This design was run with modified .lib files in place of the original ASAP7 PDK's. Gate delays, capacitances and power were changed (see the excerpt below), so these are not the results of the original ASAP7. The PDK's .lef, .gds and wire RC files are unchanged.

**config.mk**
```make
export PLATFORM = asap7
export DESIGN_NAME = pipe_ctrl
export DESIGN_NICKNAME = d
export VERILOG_FILES = /design/src/rtl/pipe_ctrl.sv
export SDC_FILE = /design/constraint.sdc
export NUM_CORES = 1
export LEC_CHECK = 0
export ABC_AREA = 0
export BUFFER_PORTS_ARGS = -buffer_cell BUFx2_ASAP7_75t_R
export CORE_MARGIN = 0.5
export CORE_UTILIZATION = 51
export CORNER = TC
export CTS_CLUSTER_DIAMETER = 10
export DETAILED_ROUTE_END_ITERATION = 8
export MAX_ROUTING_LAYER = M5
export PLACE_DENSITY = 0.78
export SLEW_MARGIN = 30
export SYNTH_ARGS = -nofsm -noshare
export SYNTH_HDL_FRONTEND = slang
export SYNTH_SLANG_ARGS = --single-unit
export TC_NLDM_LIB_FILES = /design/modified/asap7sc7p5t_AO_RVT_TT_nldm_211120.lib /design/modified/asap7sc7p5t_INVBUF_RVT_TT_nldm_220122.lib /design/modified/asap7sc7p5t_OA_RVT_TT_nldm_211120.lib /design/modified/asap7sc7p5t_SIMPLE_RVT_TT_nldm_211120.lib /design/modified/asap7sc7p5t_SEQ_RVT_TT_nldm_220123.lib
```
**constraint.sdc**
```tcl
# times in ps, capacitances in fF
create_clock -name clk -period 460 [get_ports clk]
set_input_delay 46 -clock clk [delete_from_list [all_inputs] [get_ports clk]]
set_output_delay 46 -clock clk [all_outputs]
set_load 10 [all_outputs]
```
**src/rtl/pipe_ctrl.sv**
```systemverilog
`default_nettype none
// ============================================================================
//  Module   : pipe_ctrl
//  Brief    : Pipeline interlock controller for the five-stage R/I/J CPU.
//             Turns load-use hazards, taken branches and data-memory wait
//             into PC / pipeline-register enables and clears. It also keeps
//             saturating event counters, a memory-wait watchdog and a sticky
//             protocol-error flag.
//  Revision : 1.0  initial release
// ============================================================================
module pipe_ctrl #(
    parameter int CNT_W    = 32,
    parameter int WAIT_MAX = 15
) (
    input  logic             clk,
    input  logic             rst,
    input  logic             hazard,
    input  logic             branch_taken,
    input  logic             mem_busy,
    output logic             pc_we,
    output logic             ifid_we,
    output logic             ifid_clr,
    output logic             idex_we,
    output logic             idex_clr,
    output logic             exmem_we,
    output logic [1:0]       state,
    output logic [CNT_W-1:0] stall_cnt,
    output logic [CNT_W-1:0] flush_cnt,
    output logic [CNT_W-1:0] wait_cnt,
    output logic             mem_timeout,
    output logic             proto_err
);

    typedef enum logic [1:0] {
        S_RUN   = 2'd0,
        S_STALL = 2'd1,
        S_FLUSH = 2'd2,
        S_WAIT  = 2'd3
    } act_t;

    // The watchdog run counter only needs to reach WAIT_MAX+1 and hold there.
    localparam int               c_RUN_W   = $clog2(WAIT_MAX + 2);
    localparam logic [c_RUN_W-1:0] c_RUN_MAX = c_RUN_W'(WAIT_MAX + 1);
    localparam logic [CNT_W-1:0] c_CNT_SAT = {CNT_W{1'b1}};

    act_t               w_act;
    act_t               r_state;
    logic [CNT_W-1:0]   r_stall_cnt;
    logic [CNT_W-1:0]   r_flush_cnt;
    logic [CNT_W-1:0]   r_wait_cnt;
    logic [c_RUN_W-1:0] r_run;
    logic               r_mem_timeout;
    logic               r_proto_err;

    // Pick the single action for this cycle: mem_busy > branch_taken > hazard.
    always_comb begin
        w_act = S_RUN;
        if (mem_busy)
            w_act = S_WAIT;
        else if (branch_taken)
            w_act = S_FLUSH;
        else if (hazard)
            w_act = S_STALL;
    end

    // Zero-latency enables/clears; reset holds the pipeline full of NOPs.
    always_comb begin
        pc_we    = 1'b1;
        ifid_we  = 1'b1;
        ifid_clr = 1'b0;
        idex_we  = 1'b1;
        idex_clr = 1'b0;
        exmem_we = 1'b1;
        if (rst) begin
            pc_we    = 1'b0;
            ifid_we  = 1'b0;
            ifid_clr = 1'b1;
            idex_we  = 1'b0;
            idex_clr = 1'b1;
            exmem_we = 1'b0;
        end else begin
            case (w_act)
                S_WAIT: begin
                    pc_we    = 1'b0;
                    ifid_we  = 1'b0;
                    idex_we  = 1'b0;
                    exmem_we = 1'b0;
                end
                S_FLUSH: begin
                    ifid_clr = 1'b1;
                    idex_clr = 1'b1;
                end
                S_STALL: begin
                    pc_we    = 1'b0;
                    ifid_we  = 1'b0;
                    idex_clr = 1'b1;
                end
                default: ;
            endcase
        end
    end

    // Record the action taken, count events, run the watchdog and error flags.
    always_ff @(posedge clk) begin
        if (rst) begin
            r_state       <= S_RUN;
            r_stall_cnt   <= '0;
            r_flush_cnt   <= '0;
            r_wait_cnt    <= '0;
            r_run         <= '0;
            r_mem_timeout <= 1'b0;
            r_proto_err   <= 1'b0;
        end else begin
            r_state <= w_act;
            case (w_act)
                S_STALL: begin
                    if (r_stall_cnt != c_CNT_SAT)
                        r_stall_cnt <= r_stall_cnt + CNT_W'(1);
                    // Back-to-back stalls mean the hazard detector did not
                    // see the bubble; a WAIT in between resets the check.
                    if (r_state == S_STALL)
                        r_proto_err <= 1'b1;
                end
                S_FLUSH: begin
                    if (r_flush_cnt != c_CNT_SAT)
                        r_flush_cnt <= r_flush_cnt + CNT_W'(1);
                end
                S_WAIT: begin
                    if (r_wait_cnt != c_CNT_SAT)
                        r_wait_cnt <= r_wait_cnt + CNT_W'(1);
                end
                default: ;
            endcase
            if (mem_busy) begin
                if (r_run != c_RUN_MAX)
                    r_run <= r_run + c_RUN_W'(1);
                // This edge completes busy cycle r_run+1; flag once it exceeds WAIT_MAX.
                if (r_run >= c_RUN_W'(WAIT_MAX))
                    r_mem_timeout <= 1'b1;
            end else begin
                r_run <= '0;
            end
        end
    end

    assign state       = r_state;
    assign stall_cnt   = r_stall_cnt;
    assign flush_cnt   = r_flush_cnt;
    assign wait_cnt    = r_wait_cnt;
    assign mem_timeout = r_mem_timeout;
    assign proto_err   = r_proto_err;

endmodule
`default_nettype wire

```
**asap7_excerpts/config.mk**
```make
# Some lines of asap7/config.mk
# The design's config.mk overrides what is set with ?=.
export DONT_USE_CELLS          = *x1p*_ASAP7* *xp*_ASAP7*
export DONT_USE_CELLS          += SDF* ICG*
export IO_PLACER_H             ?= M4
export IO_PLACER_V             ?= M5
export MIN_ROUTING_LAYER       ?= M2
export MIN_CLK_ROUTING_LAYER   ?= M4
export MAX_ROUTING_LAYER       ?= M7
```
**asap7_excerpts/tech.lef**
```lef
# Some lines of asap7/lef/asap7_tech_1x_201209.lef
LAYER M1
  TYPE ROUTING ;
  DIRECTION VERTICAL ;
  PITCH 0.036 ;
  WIDTH 0.018 ;
END M1
LAYER M2
  TYPE ROUTING ;
  DIRECTION HORIZONTAL ;
  WIDTH 0.018 ;
  PITCH 0.045 0.036 ;
END M2
LAYER M3
  TYPE ROUTING ;
  DIRECTION VERTICAL ;
  PITCH 0.036 ;
  WIDTH 0.018 ;
END M3
LAYER M4
  TYPE ROUTING ;
  DIRECTION HORIZONTAL ;
  PITCH 0.048 ;
  WIDTH 0.024 ;
END M4
LAYER M5
  TYPE ROUTING ;
  DIRECTION VERTICAL ;
  PITCH 0.048 ;
  WIDTH 0.024 ;
END M5
LAYER M6
  TYPE ROUTING ;
  DIRECTION HORIZONTAL ;
  PITCH 0.064 ;
  WIDTH 0.032 ;
END M6
LAYER M7
  TYPE ROUTING ;
  DIRECTION VERTICAL ;
  PITCH 0.064 ;
  WIDTH 0.032 ;
  TYPE ROUTING ;
  DIRECTION VERTICAL ;
END M7
# Some lines of asap7/lef/asap7sc7p5t_28_R_1x_220121a.lef
SITE asap7sc7p5t
  CLASS CORE ;
  SIZE 0.054 BY 0.270 ;
END asap7sc7p5t
```
**asap7_excerpts/setRC.tcl**
```tcl
# Some lines of asap7/setRC.tcl
# Resistance in kohm and capacitance in fF, per um of wire. Final timing uses extracted values instead.
set_layer_rc -layer M2 -resistance 4.62311E-02 -capacitance 1.84542E-01
set_layer_rc -layer M3 -resistance 3.63251E-02 -capacitance 1.53955E-01
set_layer_rc -layer M4 -resistance 2.03083E-02 -capacitance 1.89434E-01
set_layer_rc -layer M5 -resistance 1.93005E-02 -capacitance 1.71593E-01
set_layer_rc -layer M6 -resistance 1.18619E-02 -capacitance 1.76146E-01
set_layer_rc -layer M7 -resistance 1.25311E-02 -capacitance 1.47030E-01
set_wire_rc -signal -resistance 3.23151E-02 -capacitance 1.73323E-01
set_wire_rc -clock -resistance 5.13971E-02 -capacitance 1.44549E-01
```
**asap7_excerpts/modified/cells.lib**
```liberty
/* Modified .lib (not the original ASAP7 values) */
/* An excerpt, not the whole library; the values are the modified ones that the flow read. Cells:
   for some kinds of gate, the type with the most instances after synthesis (run 1). It also covers
   part of the worst setup path after synthesis (run 1). Some of that path's arcs have their delay
   table, with only the index points near the path's slews and loads. The other tables are samples,
   cut to their first index points. Units and nominal conditions, the same in each file, are given
   once. Everything else is left out. */
/* /design/modified/asap7sc7p5t_AO_RVT_TT_nldm_211120.lib (modified) */
library (asap7sc7p5t_AO_RVT_TT_nldm_211120) {
  delay_model : table_lookup;
  capacitive_load_unit (1,ff);
  leakage_power_unit : "1pW";
  time_unit : "1ps";
  voltage_unit : "1V";
  input_threshold_pct_fall : 50;
  input_threshold_pct_rise : 50;
  nom_voltage : 0.7;
  output_threshold_pct_fall : 50;
  output_threshold_pct_rise : 50;
  slew_lower_threshold_pct_fall : 10;
  slew_lower_threshold_pct_rise : 10;
  slew_upper_threshold_pct_fall : 90;
  slew_upper_threshold_pct_rise : 90;
  lu_table_template (delay_template_7x7_x1) {
    variable_1 : input_net_transition;
    variable_2 : total_output_net_capacitance;
  }
  cell (AO21x1_ASAP7_75t_R) {
    area : 0.08748;
    leakage_power () {
      value : 117.693;
    }
    pin (Y) {
      direction : output;
      function : "(A1 * A2) + (B)";
      timing () {
        related_pin : "A1";
        timing_sense : positive_unate;
        timing_type : combinational;
        cell_rise (delay_template_7x7_x1) {
          index_1 ("5, 10");
          index_2 ("0.72, 1.44");
          values ( \
            "16.1554, 19.3262", \
            "17.2288, 20.3982" \
          );
        }
      }
    }
    pin (A1) {
      direction : input;
      capacitance : 0.567145;
      rise_capacitance : 0.567145;
      fall_capacitance : 0.558429;
    }
    pin (A2) {
      direction : input;
      capacitance : 0.58142;
      rise_capacitance : 0.58142;
      fall_capacitance : 0.581002;
    }
    pin (B) {
      direction : input;
      capacitance : 0.582152;
      rise_capacitance : 0.5758;
      fall_capacitance : 0.582152;
    }
  }
}
/* /design/modified/asap7sc7p5t_INVBUF_RVT_TT_nldm_220122.lib (modified) */
library (asap7sc7p5t_INVBUF_RVT_TT_nldm_211120) {
  lu_table_template (delay_template_7x7_x1) {
    variable_1 : input_net_transition;
    variable_2 : total_output_net_capacitance;
  }
  power_lut_template (power_template_7x7_x1) {
    variable_1 : input_transition_time;
    variable_2 : total_output_net_capacitance;
  }
  cell (BUFx12f_ASAP7_75t_R) {
    area : 0.26244;
    pin (Y) {
      direction : output;
      function : "A";
      timing () {
        related_pin : "A";
        timing_sense : positive_unate;
        timing_type : combinational;
        cell_rise (delay_template_7x7_x1) {
          index_1 ("20, 40");
          index_2 ("5.76, 11.52");
          values ( \
            "26.858, 30.2809", \
            "33.3325, 36.8442" \
          );
        }
      }
    }
    pin (A) {
      direction : input;
      capacitance : 2.4366;
      rise_capacitance : 2.4366;
      fall_capacitance : 2.43507;
    }
  }
  cell (BUFx2_ASAP7_75t_R) {
    area : 0.0729;
    leakage_power () {
      value : 204.639;
    }
    pin (Y) {
      direction : output;
      function : "A";
    }
    pin (A) {
      direction : input;
      capacitance : 0.55565;
      rise_capacitance : 0.55565;
      fall_capacitance : 0.555599;
    }
  }
  cell (INVx1_ASAP7_75t_R) {
    area : 0.04374;
    leakage_power () {
      value : 67.018;
    }
    pin (Y) {
      direction : output;
      function : "!A";
      timing () {
        related_pin : "A";
        timing_sense : negative_unate;
        timing_type : combinational;
        cell_rise (delay_template_7x7_x1) {
          index_1 ("5, 10, 20");
          index_2 ("0.72, 1.44, 2.88");
          values ( \
            "7.18344, 10.2349, 16.1985", \
            "9.04733, 12.0805, 18.0054", \
            "12.0569, 15.8793, 22.0112" \
          );
        }
      }
      internal_power () {
        related_pin : "A";
        rise_power (power_template_7x7_x1) {
          index_1 ("5, 10, 20");
          index_2 ("0.72, 1.44");
          values ( \
            "0.133734, 0.137233", \
            "0.127861, 0.131162", \
            "0.125802, 0.127888" \
          );
        }
      }
    }
    pin (A) {
      direction : input;
      capacitance : 0.725316;
      rise_capacitance : 0.725316;
      fall_capacitance : 0.724987;
    }
  }
}
/* /design/modified/asap7sc7p5t_OA_RVT_TT_nldm_211120.lib (modified) */
library (asap7sc7p5t_OA_RVT_TT_nldm_211120) {
  lu_table_template (delay_template_7x7_x1) {
    variable_1 : input_net_transition;
    variable_2 : total_output_net_capacitance;
  }
  cell (OAI21x1_ASAP7_75t_R) {
    area : 0.11664;
    leakage_power () {
      value : 138.684;
    }
    pin (Y) {
      direction : output;
      function : "(!A1 * !A2) + (!B)";
      timing () {
        related_pin : "A1";
        timing_sense : negative_unate;
        timing_type : combinational;
        cell_rise (delay_template_7x7_x1) {
          index_1 ("5, 10");
          index_2 ("0.72, 1.44");
          values ( \
            "9.09181, 11.5996", \
            "10.4268, 12.9598" \
          );
        }
      }
    }
    pin (A1) {
      direction : input;
      capacitance : 1.30151;
      rise_capacitance : 1.30151;
      fall_capacitance : 1.28355;
    }
    pin (A2) {
      direction : input;
      capacitance : 1.11442;
      rise_capacitance : 1.11442;
      fall_capacitance : 1.11433;
    }
    pin (B) {
      direction : input;
      capacitance : 1.46331;
      rise_capacitance : 1.4608;
      fall_capacitance : 1.46331;
    }
  }
}
/* /design/modified/asap7sc7p5t_SIMPLE_RVT_TT_nldm_211120.lib (modified) */
library (asap7sc7p5t_SIMPLE_RVT_TT_nldm_211120) {
  lu_table_template (delay_template_7x7_x1) {
    variable_1 : input_net_transition;
    variable_2 : total_output_net_capacitance;
  }
  power_lut_template (power_template_7x7_x1) {
    variable_1 : input_transition_time;
    variable_2 : total_output_net_capacitance;
  }
  cell (AND3x1_ASAP7_75t_R) {
    area : 0.08748;
    leakage_power () {
      value : 173.307;
    }
    pin (Y) {
      direction : output;
      function : "(A * B * C)";
    }
    pin (A) {
      direction : input;
      capacitance : 0.790272;
      rise_capacitance : 0.789397;
      fall_capacitance : 0.790272;
    }
    pin (B) {
      direction : input;
      capacitance : 0.74104;
      rise_capacitance : 0.74104;
      fall_capacitance : 0.725075;
    }
    pin (C) {
      direction : input;
      capacitance : 0.740069;
      rise_capacitance : 0.740069;
      fall_capacitance : 0.722631;
    }
  }
  cell (AND3x2_ASAP7_75t_R) {
    area : 0.10206;
    pin (Y) {
      direction : output;
      function : "(A * B * C)";
      timing () {
        related_pin : "B";
        timing_sense : positive_unate;
        timing_type : combinational;
        cell_rise (delay_template_7x7_x1) {
          index_1 ("5, 10, 20, 40");
          index_2 ("1.44, 2.88");
          values ( \
            "22.6022, 26.0222", \
            "23.5382, 26.9653", \
            "25.4184, 28.8309", \
            "28.9858, 32.4141" \
          );
        }
      }
    }
    pin (A) {
      direction : input;
      capacitance : 0.791214;
      rise_capacitance : 0.789482;
      fall_capacitance : 0.791214;
    }
    pin (B) {
      direction : input;
      capacitance : 0.738079;
      rise_capacitance : 0.738079;
      fall_capacitance : 0.722754;
    }
    pin (C) {
      direction : input;
      capacitance : 0.782713;
      rise_capacitance : 0.782713;
      fall_capacitance : 0.7663;
    }
  }
  cell (NAND2x1_ASAP7_75t_R) {
    area : 0.08748;
    leakage_power () {
      value : 123.168;
    }
    pin (Y) {
      direction : output;
      function : "(!A) + (!B)";
    }
    pin (A) {
      direction : input;
      capacitance : 1.35655;
      rise_capacitance : 1.35655;
      fall_capacitance : 1.30694;
    }
    pin (B) {
      direction : input;
      capacitance : 1.35675;
      rise_capacitance : 1.35471;
      fall_capacitance : 1.35675;
    }
  }
  cell (NAND2x2_ASAP7_75t_R) {
    area : 0.1458;
    pin (Y) {
      direction : output;
      function : "(!A) + (!B)";
      timing () {
        related_pin : "B";
        timing_sense : negative_unate;
        timing_type : combinational;
        cell_rise (delay_template_7x7_x1) {
          index_1 ("20, 40");
          index_2 ("2.88, 5.76, 11.52");
          values ( \
            "18.1037, 24.3975, 36.7525", \
            "24.2316, 32.1878, 44.9526" \
          );
        }
      }
    }
    pin (A) {
      direction : input;
      capacitance : 2.63321;
      rise_capacitance : 2.63321;
      fall_capacitance : 2.53113;
    }
    pin (B) {
      direction : input;
      capacitance : 2.79414;
      rise_capacitance : 2.79225;
      fall_capacitance : 2.79414;
    }
  }
  cell (NOR2x1_ASAP7_75t_R) {
    area : 0.08748;
    leakage_power () {
      value : 82.0628;
    }
    pin (Y) {
      direction : output;
      function : "(!A * !B)";
      timing () {
        related_pin : "A";
        timing_sense : negative_unate;
        timing_type : combinational;
        cell_rise (delay_template_7x7_x1) {
          index_1 ("5, 10, 20");
          index_2 ("0.72, 1.44, 2.88");
          values ( \
            "11.7751, 15.3347, 22.3472", \
            "13.6828, 17.2705, 24.3194", \
            "16.7116, 20.7038, 27.7905" \
          );
        }
      }
    }
    pin (A) {
      direction : input;
      capacitance : 1.05143;
      rise_capacitance : 1.01193;
      fall_capacitance : 1.05143;
    }
    pin (B) {
      direction : input;
      capacitance : 1.06804;
      rise_capacitance : 1.06804;
      fall_capacitance : 1.06545;
    }
  }
  cell (OR3x2_ASAP7_75t_R) {
    area : 0.10206;
    pin (Y) {
      direction : output;
      function : "(A) + (B) + (C)";
      timing () {
        related_pin : "C";
        timing_sense : positive_unate;
        timing_type : combinational;
        cell_rise (delay_template_7x7_x1) {
          index_1 ("5, 10, 20");
          index_2 ("1.44, 2.88");
          values ( \
            "20.4834, 24.589", \
            "22.6748, 26.7681", \
            "26.9022, 30.9624" \
          );
        }
      }
    }
    pin (A) {
      direction : input;
      capacitance : 0.863532;
      rise_capacitance : 0.863532;
      fall_capacitance : 0.862447;
    }
    pin (B) {
      direction : input;
      capacitance : 0.804624;
      rise_capacitance : 0.788022;
      fall_capacitance : 0.804624;
    }
    pin (C) {
      direction : input;
      capacitance : 0.847486;
      rise_capacitance : 0.830587;
      fall_capacitance : 0.847486;
    }
  }
  cell (OR4x1_ASAP7_75t_R) {
    area : 0.10206;
    leakage_power () {
      value : 169.659;
    }
    pin (Y) {
      direction : output;
      function : "(A) + (B) + (C) + (D)";
      internal_power () {
        related_pin : "D";
        rise_power (power_template_7x7_x1) {
          index_1 ("5, 10");
          index_2 ("0.72, 1.44, 2.88");
          values ( \
            "0.0884996, 0.0921408, 0.095312", \
            "0.0856708, 0.0891381, 0.0924664" \
          );
        }
      }
    }
    pin (A) {
      direction : input;
      capacitance : 0.870416;
      rise_capacitance : 0.870416;
      fall_capacitance : 0.865047;
    }
    pin (B) {
      direction : input;
      capacitance : 0.805708;
      rise_capacitance : 0.789968;
      fall_capacitance : 0.805708;
    }
    pin (C) {
      direction : input;
      capacitance : 0.799754;
      rise_capacitance : 0.784062;
      fall_capacitance : 0.799754;
    }
    pin (D) {
      direction : input;
      capacitance : 0.828159;
      rise_capacitance : 0.809996;
      fall_capacitance : 0.828159;
    }
  }
  cell (XNOR2x2_ASAP7_75t_R) {
    area : 0.16038;
    leakage_power () {
      value : 307.498;
    }
    pin (Y) {
      direction : output;
      function : "(A * B) + (!A * !B)";
      timing () {
        related_pin : "A";
        timing_sense : positive_unate;
        timing_type : combinational;
        when : "B";
        cell_rise (delay_template_7x7_x1) {
          index_1 ("5, 10, 20");
          index_2 ("1.44, 2.88, 5.76");
          values ( \
            "17.6518, 20.6308, 25.7467", \
            "18.5825, 21.5612, 26.6781", \
            "20.3947, 23.3635, 28.4613" \
          );
        }
      }
    }
    pin (A) {
      direction : input;
      capacitance : 1.35199;
      rise_capacitance : 1.34607;
      fall_capacitance : 1.35199;
    }
    pin (B) {
      direction : input;
      capacitance : 1.30708;
      rise_capacitance : 1.30708;
      fall_capacitance : 1.16172;
    }
  }
}
/* /design/modified/asap7sc7p5t_SEQ_RVT_TT_nldm_220123.lib (modified) */
library (asap7sc7p5t_SEQ_RVT_TT_nldm_220123) {
  lu_table_template (delay_template_7x7) {
    variable_1 : input_net_transition;
    variable_2 : total_output_net_capacitance;
  }
  power_lut_template (passive_power_template_7x1) {
    variable_1 : input_transition_time;
  }
  cell (DFFHQNx1_ASAP7_75t_R) {
    area : 0.2916;
    leakage_power () {
      value : 441.095;
    }
    pin (QN) {
      direction : output;
      function : "IQN";
      timing () {
        related_pin : "CLK";
        timing_sense : non_unate;
        timing_type : rising_edge;
        cell_fall (delay_template_7x7) {
          index_1 ("5, 10");
          index_2 ("2.88, 5.76, 11.52");
          values ( \
            "64.2499, 77.7946, 100.283", \
            "66.1446, 79.6897, 102.173" \
          );
        }
      }
    }
    pin (CLK) {
      direction : input;
      capacitance : 0.479483;
      rise_capacitance : 0.479212;
      fall_capacitance : 0.479483;
      internal_power () {
        when : "(!D * !QN)";
        fall_power (passive_power_template_7x1) {
          index_1 ("5, 10");
          values ( \
            "0.608267, 0.604629" \
          );
        }
      }
    }
    pin (D) {
      direction : input;
      capacitance : 0.56441;
      rise_capacitance : 0.56441;
      fall_capacitance : 0.561263;
    }
    ff (IQN,IQNN) {
      clocked_on : "CLK";
      next_state : "!D";
    }
  }
}
```
# results with the modified .lib
Use of the excerpt's cells after synthesis (run 1)
cells by type
  cell                           count  total area (um^2)
  INVx1                          112    4.899
  DFFHQNx1                       105    30.618
  AND3x1                         54     4.724
  OR4x1                          53     5.409
  BUFx2                          27     1.968
  NAND2x1                        26     2.274
  XNOR2x2                        23     3.689
  OAI21x1                        23     2.683
  NOR2x1                         16     1.400
  AO21x1                         15     1.312
  NAND2x2                        3      0.437
  OR3x2                          3      0.306
  AND3x2                         2      0.204
  BUFx12f                        1      0.262
  types not in the excerpt (20)  169    18.240
  total                          632    78.426

Worst setup path after synthesis (run 1), arc by arc
Ideal clock, no wire load.

start of the path
  kind = reg-to-reg
  launch clock arrival = 0.0 ps

arcs
  cell      timing arc  transitions   input transition (ps)  output load (fF)  arc delay (ps)  output arrival (ps)
  DFFHQNx1  CLK to QN   rise to fall  0.0                    4.47              69.8            69.8
  OR5x1     D to Y      fall to fall  49.1                   1.56              72.3            142.1
  OR4x2     B to Y      fall to fall  28.6                   7.11              79.1            221.2
  OR5x1     C to Y      fall to fall  46.2                   1.25              68.0            289.2
  BUFx6f    A to Y      fall to fall  25.5                   11.33             38.4            327.6
  NAND2x2   B to Y      fall to rise  23.7                   3.92              21.6            349.2
  BUFx12f   A to Y      rise to rise  27.0                   10.87             32.2            381.4
  OR3x2     C to Y      rise to rise  18.5                   1.72              27.0            408.4
  AND3x2    B to Y      rise to rise  15.7                   0.56              22.5            431.0

at the end point
  arrival time = 431.0 ps
  data required time = 439.3 ps
  setup slack = 8.4 ps

# results with the modified .lib
==> results.txt, run 1 <==
----------------------------------------------------
[STA]
  Slew at the pin with the worst max-slew slack ... around 150 ps
  Ratio of final minimum period to clock period ... 0.976
  Endpoints failing hold ... 0
  Minimum hold slack ... approximately 10 ps
  Slew HR ... 0.547
  Setup-failing EPs final ... 0
  Setup TNS Final ... 0 ps
  Setup clock skew after layout ... between 5 and 6 ps
  Count of pins over their slew limit ... 0
  Final worst path period need ... roughly 450 ps
  RSZ-0062 raised after global routing ... false
  Timing-limited maximum frequency ... 2230 MHz

[Global routing]
  Via count of the first global-routing pass ... 5603
  GR Util All Layers ... 0.135
  GRT overflow ... 0
  Wire length of the first global-routing pass ... approximately 2500 µm
  Maximum number of pins on one net before global-route repair ... 35

[Routing]
  Violation count after the first detailed-routing iteration ... 94
  Count of vias placed by the detailed router ... roughly 5800
  Antenna Violating Nets Remaining ... 0
  Total Routed Length ... about 1500 µm
  Drt drc ... 0
  Wire per inst ... between 1.5 and 2 µm
  Ratio of routed vias to standard cells ... 6.81
  Pre-Repair DR Iteration Count ... 3

[Pwr]
  Sequential power share ... 0.555
  Comb power frac ... 0.070
  Total power per unit cell area ... between 5000 and 6000 nW/µm²
  Maximum VDD drop ... ~2600 µV
  Part of the total power dissipated in the clock network ... 0.375
  Static leakage power ... between 100 and 150 nW
  Switching share of power ... 0.213
  Sw Pwr ... ~0.00011 W
  Internal power ... ~0.00041 W

[Worst setup path]
  Reg2Reg Launch Point ... wait_cnt[16]
  Peak per-stage delay on the critical path ... between 70 and 80 ps
  Capture instance of the worst register-to-register path ... wait_cnt[29]
  Arr. time, crit path ... 527 ps
  Worst reg-to-reg path cell count ... 7
  Largest fanout on the critical path ... 8
  Cell occurring most often along the worst timing path ... BUFx3
  Nature of the critical path startpoint ... flip-flop
  Setup slack on the worst flop-to-flop path ... between 10 and 15 ps
  Cell with the largest stage delay on the worst path ... DFFHQNx1
  Number of buffers and inverters on the critical path ... 2
  Critical path, cell by cell ... OR4x1 > OR3x1 > OR5x1 > BUFx3 > NAND2x2 > BUFx3 > OA211x2
  Kind of critical path ... reg2reg
  Endpoint class of the critical path ... flip-flop
  Worst endpoint required time ... 538 ps
  Worst path top cell family by delay ... simple AND/OR/NAND/NOR gates

[Die]
  DIE WIDTH ... about 13 µm
  Std-Cell Core Area ... approximately 150 µm²
  Number of standard-cell rows in the floorplan ... 45
  Die Footprint ... between 150 and 200 µm²
  Initial Util ... 0.524
  Top-Level Pins ... between 100 and 150
  Die span in y ... roughly 13 µm

[Hold path]
  Worst Hold Class ... in2reg
  WHS Path Cells ... 3
  Launch point of the worst hold path ... branch_taken
  Endpoint with the worst hold slack ... state[1]

[Synthesis]
  Syn Nets ... between 600 and 700
  Syn Std Cell Area ... 78.4 µm²
  Flip-flop and latch count after synthesis ... about 110
  Number of warnings reported in the yosys synthesis log ... 1
  Number of distinct library cells after synthesis ... 34
  Share of the yosys chip area belonging to registers ... 0.390
  Post-Syn Area per Cell ... approximately 0.12 µm²
  Post-Syn Instances ... 632

[Clock network]
  Total of cells resized after clock tree synthesis ... 0
  Inserted Clock Buffers ... 9
  TritonCTS clock tree ... built
  Maximum level of the CTS H-tree ... 3
  Clock latency at the later pin of the worst-skew pair ... slightly above 90 ps
  Bufs on Longest Clock Path ... 2
  Clock root buffer master ... BUFx4
  Clock input transition at the sequential cells of the worst setup and hold paths ... roughly 38 ps
  Number of sinks handled by clock tree synthesis ... around 110

[Flow run]
  Total of max-cap violations ... 0

[Cells and area]
  Final cell area excluding filler cells ... 91.6 µm²
  Commonest non-fill, non-tap cell in the layout ... BUFx2
  Antenna Cells ... 0
  Final non-filler cell total ... around 850
  Utilization of the core after routing ... 0.612
  Final net count ... between 700 and 800
  Area growth syn-to-layout ... 16.8%
  Commonest cells after routing, fill and taps aside ... BUFx2, INVx1, DFFHQNx1, AND3x1, OR4x1
  Fraction of final layout cells sized beyond drive strength 1 ... 0.366

[Placement]
  Total of buffers placed on input and output ports ... between 100 and 150
  Gpl congestion ... approximately 0.58
  Area of placed instances ... just under 90 µm²
  Post-placement cell count ... 835
  Detailed placer's ending HPWL ... 1170 µm

[Outcome]
  Result of the run ... finished, final reports clean

----------------------------------------------------
==> worst register-to-register path: stages, from the launching register on <==
cell,delay [ps]
DFFHQNx1,79
OR4x1,73
OR3x1,59
OR5x1,69
BUFx3,44
NAND2x2,37
BUFx3,48
OA211x2,27
==> kinds of logic after synthesis <==
| logic type | after synthesis | synth area share |
|---|---|---|
| buf+inv | 147 | 0.102 |
| flops | 105 | 0.390 |
| simple gates | 278 | 0.342 |
| xor+xnor | 24 | 0.0491 |
| compound gates | 78 | 0.117 |
==> per-stage QoR <==
stage	total power, W	setup WS [ps]
detailed placement	0.000336	17.4
CTS	0.000519	12.8
global placement	0.000336	21.7
finish	0.000517	11.0
floorplan	0.000329	8.39
global route	0.000528	0.821
==> timing repair <==
action | in CTS | in global routing
endpoints found under the hold margin | 2 | 0
hold buffers | 2 | 0
setup buffers | 0 | 2
endpoints found under the setup margin | 0 | 2
==> cell type report <==
class	count	area [µm²]
fill	781	58.0
multi-input combinational	380	39.8
sequential	105	30.6
timing repair buffer	152	11.8
inverter	112	4.91
tap	90	2.62
clock buffer	14	1.74
clock inverter	1	0.0729
==> state kept, by name, indices dropped and copies added (netlist names) <==
| name | count |
|---|---|
| mem_timeout | 1 |
| stall_cnt | 32 |
| r_run | 5 |
| wait_cnt | 32 |
| state | 2 |
| proto_err | 1 |
| flush_cnt | 32 |
==> per-layer routing <==
metal  vias to the layer above  track usage  routed length (µm)  share of wire
M7                           -            -                   0              0
M6                           0            -                   0              0
M5                           0       0.0345                  49          0.033
M4                          66       0.0230                 130          0.086
M3                         320        0.202                 722           0.48
M2                        3042        0.249                 602           0.40
M1                        2385            -                   -              -
==> power by group through the flow <==
| stage | sequential [W] | combinational (W) | clock (W) |
|---|---|---|---|
| floorplan | 0.000301 | 0.0000289 | 0 |
| global placement | 0.000300 | 0.0000356 | 0 |
| finish | 0.000287 | 0.0000362 | 0.000194 |
| global route | 0.000287 | 0.0000373 | 0.000203 |
| detailed placement | 0.000300 | 0.0000358 | 0 |
| CTS | 0.000287 | 0.0000363 | 0.000196 |
==> Yosys cell counts <==
| master | n | area, µm² |
|---|---|---|
| INVx1 | 112 | 4.90 |
| DFFHQNx1 | 105 | 30.6 |
| AND3x1 | 54 | 4.72 |
| OR4x1 | 53 | 5.41 |
| OR3x1 | 35 | 3.06 |
| AND2x2 | 27 | 2.36 |
| BUFx2 | 27 | 1.97 |
| NAND2x1 | 26 | 2.27 |
| OR2x2 | 24 | 2.10 |
| OAI21x1 | 23 | 2.68 |
| XNOR2x2 | 23 | 3.69 |
| OA211x2 | 17 | 1.98 |
| NOR2x1 | 16 | 1.40 |
| AO21x1 | 15 | 1.31 |
| OR5x1 | 15 | 1.75 |
| NOR3x1 | 9 | 1.44 |
| OA21x2 | 9 | 0.919 |
| AOI211x1 | 7 | 1.22 |
| AND4x1 | 6 | 0.612 |
| AOI21x1 | 5 | 0.583 |
| BUFx6f | 4 | 0.583 |
| NAND2x2 | 3 | 0.437 |
| OR3x2 | 3 | 0.306 |
| AND3x2 | 2 | 0.204 |
| BUFx4f | 2 | 0.233 |
| NAND3x1 | 2 | 0.321 |
| AND5x1 | 1 | 0.117 |
| AO31x2 | 1 | 0.233 |
| AOI221x1 | 1 | 0.204 |
| BUFx12f | 1 | 0.262 |
| BUFx3 | 1 | 0.0875 |
| NOR2x2 | 1 | 0.146 |
| OR4x2 | 1 | 0.117 |
| XOR2x2 | 1 | 0.160 |
==> worst max path at each step <==
stage | endpoint | cells past startpoint | start
finish | wait_cnt[29] | 7 | wait_cnt[16]
detailed placement | wait_cnt[21] | 7 | wait_cnt[3]
floorplan | wait_cnt[1] | 8 | wait_cnt[6]
global placement | wait_cnt[21] | 7 | wait_cnt[3]
global route | wait_cnt[29] | 7 | wait_cnt[16]
CTS | wait_cnt[22] | 8 | wait_cnt[3]
Note: power is estimated with default switching activity, not from simulation.
==> run 2: changes to the inputs <==
MAX_ROUTING_LAYER = unset   (was M5)
REMOVE_ABC_BUFFERS = 1   (was unset)
# results with the modified .lib
==> results.txt, run 2 (synthesized netlist as in run 1, its figures left out) <==
----------------------------------------------------
[Hold path]
  Launch point of the worst hold path ... branch_taken
  Worst Hold Class ... in2reg
  WHS Path Cells ... 3
  Endpoint with the worst hold slack ... state[1]

[STA]
  Ratio of final minimum period to clock period ... 0.983
  Setup clock skew after layout ... around 6.0 ps
  Slew HR ... 0.643
  Setup-failing EPs final ... 0
  Count of pins over their slew limit ... 0
  Final worst path period need ... 452 ps
  Slew at the pin with the worst max-slew slack ... between 100 and 150 ps
  Timing-limited maximum frequency ... 2210 MHz
  RSZ-0062 raised after global routing ... false
  Endpoints failing hold ... 0

[Placement]
  Gpl congestion ... ~0.57
  Detailed placer's ending HPWL ... between 1000 and 1500 µm
  Total of buffers placed on input and output ports ... between 100 and 150
  Area of placed instances ... approximately 89 µm²
  Post-placement cell count ... around 830

[Worst setup path]
  Nature of the critical path startpoint ... flip-flop
  Worst endpoint required time ... around 550 ps
  Critical path, cell by cell ... OR3x2 > OR4x2 > OR5x1 > BUFx3 > NAND2x2 > BUFx3 > OAI21x1 > OA211x2
  Capture instance of the worst register-to-register path ... wait_cnt[22]
  Cell occurring most often along the worst timing path ... BUFx3
  Worst reg-to-reg path cell count ... 8
  Setup slack on the worst flop-to-flop path ... approximately 8 ps
  Largest fanout on the critical path ... 8
  Peak per-stage delay on the critical path ... between 80 and 90 ps
  Reg2Reg Launch Point ... wait_cnt[3]
  Setup crit start ... wait_cnt[3]
  Kind of critical path ... reg2reg
  Arr. time, crit path ... around 540 ps
  Cell with the largest stage delay on the worst path ... DFFHQNx1
  Endpoint class of the critical path ... flip-flop

[Cells and area]
  Final non-filler cell total ... 850
  Commonest non-fill, non-tap cell in the layout ... BUFx2
  Area growth syn-to-layout ... 15.8%
  Utilization of the core after routing ... 0.607
  Fraction of final layout cells sized beyond drive strength 1 ... 0.363
  Antenna Cells ... 0
  Final cell area excluding filler cells ... a little over 90 µm²
  Commonest cells after routing, fill and taps aside ... BUFx2, INVx1, DFFHQNx1, AND3x1, OR4x1
  Final net count ... approximately 760
  Filler Cell Count ... roughly 790

[Clock network]
  Clock input transition at the sequential cells of the worst setup and hold paths ... ~38 ps
  Clock latency at the later pin of the worst-skew pair ... between 90 and 100 ps
  Bufs on Longest Clock Path ... 2
  TritonCTS clock tree ... built
  Number of sinks handled by clock tree synthesis ... 105
  Inserted Clock Buffers ... 9
  Clock root buffer master ... BUFx4
  Maximum level of the CTS H-tree ... 3
  Setup Fix Bufs, Post-CTS ... 0

[Die]
  Top-Level Pins ... about 110
  Initial Util ... 0.524
  Die span in y ... roughly 13 µm
  DIE WIDTH ... about 13 µm
  Die Footprint ... between 150 and 200 µm²
  Std-Cell Core Area ... between 100 and 150 µm²
  Number of standard-cell rows in the floorplan ... 45

[Global routing]
  Global Route M2 Usage ... 0.239
  Global Route M3 Usage ... 0.210
  GRT overflow ... 0
  Wire length of the first global-routing pass ... roughly 2500 µm
  GR Util All Layers ... 0.106
  M4 Usage GRT ... 0.0299
  Maximum number of pins on one net before global-route repair ... 36
  Via count of the first global-routing pass ... 5560
  Layer carrying the most global-route usage ... M2

[Routing]
  Total Routed Length ... about 1500 µm
  Wire per inst ... between 1.5 and 2 µm
  Pre-Repair DR Iteration Count ... 4
  Ratio of routed vias to standard cells ... about 7.1
  Violation count after the first detailed-routing iteration ... about 130
  Count of vias placed by the detailed router ... approximately 6000
  Antenna Violating Nets Remaining ... 0
  Drt drc ... 0

[Pwr]
  Static leakage power ... about 140 nW
  Maximum VDD drop ... approximately 2000 µV
  Total power per unit cell area ... roughly 5400 nW/µm²

[Outcome]
  Result of the run ... finished, final reports clean

[Flow run]
  Total of max-cap violations ... 0

----------------------------------------------------
## run 2: cell type report
class | instances | area [µm²] | share of cell area
Clock buffer | 12 | 1.24 | 0.0137
Clock inverter | 3 | 0.204 | 0.00225
Inverter | 112 | 4.91 | 0.0541
Multi-Input combinational cell | 380 | 39.8 | 0.438
Sequential cell | 105 | 30.6 | 0.337
Tap cell | 90 | 2.62 | 0.0289
Timing Repair Buffer | 148 | 11.4 | 0.126
## run 2: per-layer routing
layer,part of all wire,wire (µm)
M2,0.38,588
M3,0.48,745
M6,0,0
M4,0.10,155
M7,0,0
M5,0.032,49
## run 2: timing repair
item	4_1_cts	5_1_grt
hold endpoints to repair	6	0
hold buffers	3	0
gates resized for setup	0	0
## run 2: worst max-delay path: cells and delay by family, from the launching register on
kind	cells	cell delay [ps]
flip-flops	1	80
buffers and inverters	2	92
AND/OR/NAND/NOR	4	236
AO/OA/AOI/OAI	2	41
## run 2: report_power, final
group | total, W | switching, W | internal, W
Sequential | 0.000287 | 0.00000169 | 0.000285
Clock | 0.000164 | 0.0000877 | 0.0000763
Combinational | 0.0000356 | 0.0000233 | 0.0000122
Total | 0.000487 | 0.000113 | 0.000374
## run 2: worst max path at each step
stage              endpoint  slack [ps]  cells after the start
2_1_floorplan  wait_cnt[11]         -49                      6
3_3_place_gp   wait_cnt[21]          22                      7
3_5_place_dp   wait_cnt[29]          17                      7
4_1_cts        wait_cnt[22]          13                      8
5_1_grt        wait_cnt[22]           1                      8
6_report       wait_cnt[22]           8                      8
## run 2: per-stage QoR
step | total power [W] | TNS (ps) | hold slack, ps | worst slack (ps)
floorplan | 0.000322 | -364 | 39.6 | -49.4
global placement | 0.000335 | 0 | 57.9 | 21.9
detailed placement | 0.000335 | 0 | 58.3 | 17.0
CTS | 0.000488 | 0 | 5.85 | 12.5
global route | 0.000497 | 0 | 1.77 | 1.09
finish | 0.000487 | 0 | 8.69 | 7.90
==> run 3: changes to the inputs <==
BUFFER_PORTS_ARGS = -buffer_cell BUFx4_ASAP7_75t_R   (was -buffer_cell BUFx2_ASAP7_75t_R)
# results with the modified .lib
==> results.txt, run 3 (synthesized netlist as in run 1, its figures left out) <==
----------------------------------------------------
[STA]
  Setup TNS Final ... 0 ps
  Setup clock skew after layout ... ~7.4 ps
  Ratio of final minimum period to clock period ... 0.972
  Slew HR ... 0.615
  Slew at the pin with the worst max-slew slack ... around 120 ps
  Timing-limited maximum frequency ... ~2200 MHz
  Setup-failing EPs final ... 0
  Final worst path period need ... about 450 ps
  Endpoints failing hold ... 0
  Minimum hold slack ... ~11 ps
  RSZ-0062 raised after global routing ... false
  Count of pins over their slew limit ... 0

[Cells and area]
  Fraction of final layout cells sized beyond drive strength 1 ... 0.366
  Final non-filler cell total ... 853
  Area growth syn-to-layout ... 20.3%
  Antenna Cells ... 0
  Commonest non-fill, non-tap cell in the layout ... BUFx4
  Filler Cell Count ... around 770
  Utilization of the core after routing ... 0.631
  Commonest cells after routing, fill and taps aside ... BUFx4, INVx1, DFFHQNx1, AND3x1, OR4x1
  Final net count ... about 760

[Routing]
  Drt drc ... 0
  Wire per inst ... between 1.5 and 2 µm
  Count of vias placed by the detailed router ... just under 6000
  Pre-Repair DR Iteration Count ... 4
  M3 WL ... 718 µm
  M2 routed wirelength after detailed routing ... roughly 580 µm
  Ratio of routed vias to standard cells ... 6.94
  Violation count after the first detailed-routing iteration ... 84
  Total Routed Length ... around 1500 µm
  Antenna Violating Nets Remaining ... 0
  DR WL M4 ... 150 µm

[Die]
  Std-Cell Core Area ... 150 µm²
  Number of standard-cell rows in the floorplan ... between 40 and 50
  Die span in y ... about 13 µm
  Top-Level Pins ... 111
  Die Footprint ... about 180 µm²
  Initial Util ... 0.524
  DIE WIDTH ... about 13 µm

[Placement]
  Gpl congestion ... between 0.5 and 0.6
  Post-placement cell count ... approximately 830
  Detailed placer's ending HPWL ... ~1100 µm
  Total of buffers placed on input and output ports ... 110

[Clock network]
  Maximum level of the CTS H-tree ... 3
  Number of sinks handled by clock tree synthesis ... around 110
  Bufs on Longest Clock Path ... 2
  Inserted Clock Buffers ... 9
  TritonCTS clock tree ... built
  Clock root buffer master ... BUFx4
  Clock input transition at the sequential cells of the worst setup and hold paths ... 39 ps
  Total of cells resized after clock tree synthesis ... 0
  Clock latency at the later pin of the worst-skew pair ... 95 ps

[Global routing]
  Wire length of the first global-routing pass ... 2480 µm
  GR Util All Layers ... 0.105
  GRT overflow ... 0
  Maximum number of pins on one net before global-route repair ... between 40 and 50
  Via count of the first global-routing pass ... ~5600

[Worst setup path]
  Nature of the critical path startpoint ... flip-flop
  Kind of critical path ... reg2reg
  Arr. time, crit path ... between 500 and 600 ps
  Largest fanout on the critical path ... 8
  Worst path top cell family by delay ... simple AND/OR/NAND/NOR gates
  Worst endpoint required time ... 540 ps
  Cell with the largest stage delay on the worst path ... DFFHQNx1
  Critical path, cell by cell ... OR3x2 > OR4x2 > OR5x1 > BUFx3 > NAND2x2 > BUFx3 > OA211x2
  Cell occurring most often along the worst timing path ... BUFx3
  Number of buffers and inverters on the critical path ... 2
  Endpoint class of the critical path ... flip-flop
  Peak per-stage delay on the critical path ... around 81 ps

[Pwr]
  Static leakage power ... around 160 nW
  Total power per unit cell area ... around 5300 nW/µm²
  Maximum VDD drop ... approximately 2300 µV

[Hold path]
  Worst Hold Class ... in2reg

[Flow run]
  Total of max-cap violations ... 0

[Outcome]
  Result of the run ... finished, final reports clean

----------------------------------------------------
==> run 3: cell count changes in the layout (fill, tap and decap cells not counted) <==
cell / change
BUFx2: -111
INVx2: +2
BUFx3: +2
BUFx16f: +1
BUFx4: +110
BUFx8: -1
==> run 3: timing repair <==
action / in CTS / in global routing
hold endpoints to repair: 4 / 0
setup buffers: 0 / 0
hold buffers: 3 / 0
==> run 3: metrics by stage <==
stage,area (µm²),total power (W),worst slack (ps)
finish,94.4,0.000502,12.9
global route,94.4,0.000511,0.189
CTS,94.4,0.000504,15.3
detailed placement,92.5,0.000338,18.6
global placement,92.5,0.000338,24.9
floorplan,75.3,0.000322,-49.4
==> run 3: where the power goes <==
group	switching, W	total [W]	internal [W]
Clock	0.0000904	0.000176	0.0000858
Sequential	0.00000170	0.000287	0.000285
Combinational	0.0000233	0.0000382	0.0000148
Total	0.000115	0.000502	0.000386
==> run 3: cell type report <==
cell class | instances | area [µm²] | share of cell area
Clock buffer | 11 | 1.31 | 0.0139
Clock inverter | 5 | 0.321 | 0.00340
Inverter | 112 | 4.91 | 0.0521
Multi-Input combinational cell | 380 | 39.8 | 0.422
Sequential cell | 105 | 30.6 | 0.324
Tap cell | 90 | 2.62 | 0.0278
Timing Repair Buffer | 150 | 14.8 | 0.157
==> run 3: worst min-delay path, cell delays in order <==
cell and delay, ps:
BUFx2 21, BUFx4 38, OA21x2 22
==> run 3: worst paths after layout <==
check                             startpoint            to  slack, ps  cells after the start
worst min register to register   mem_timeout   mem_timeout         56                      1
worst max-delay path             wait_cnt[3]  wait_cnt[21]         13                      7
worst max register to register   wait_cnt[3]  wait_cnt[21]         13                      7
worst min-delay path            branch_taken      state[1]         11                      3
==> run 3: metal layers <==
metal / vias up / share of wire / track usage
M6: 0 / 0 / 0
M4: 79 / 0.10 / 0.0346
M5: 0 / 0.031 / 0.0270
M7: - / 0 / 0
M3: 393 / 0.48 / 0.206
M1: 2382 / - / -
M2: 3063 / 0.39 / 0.242
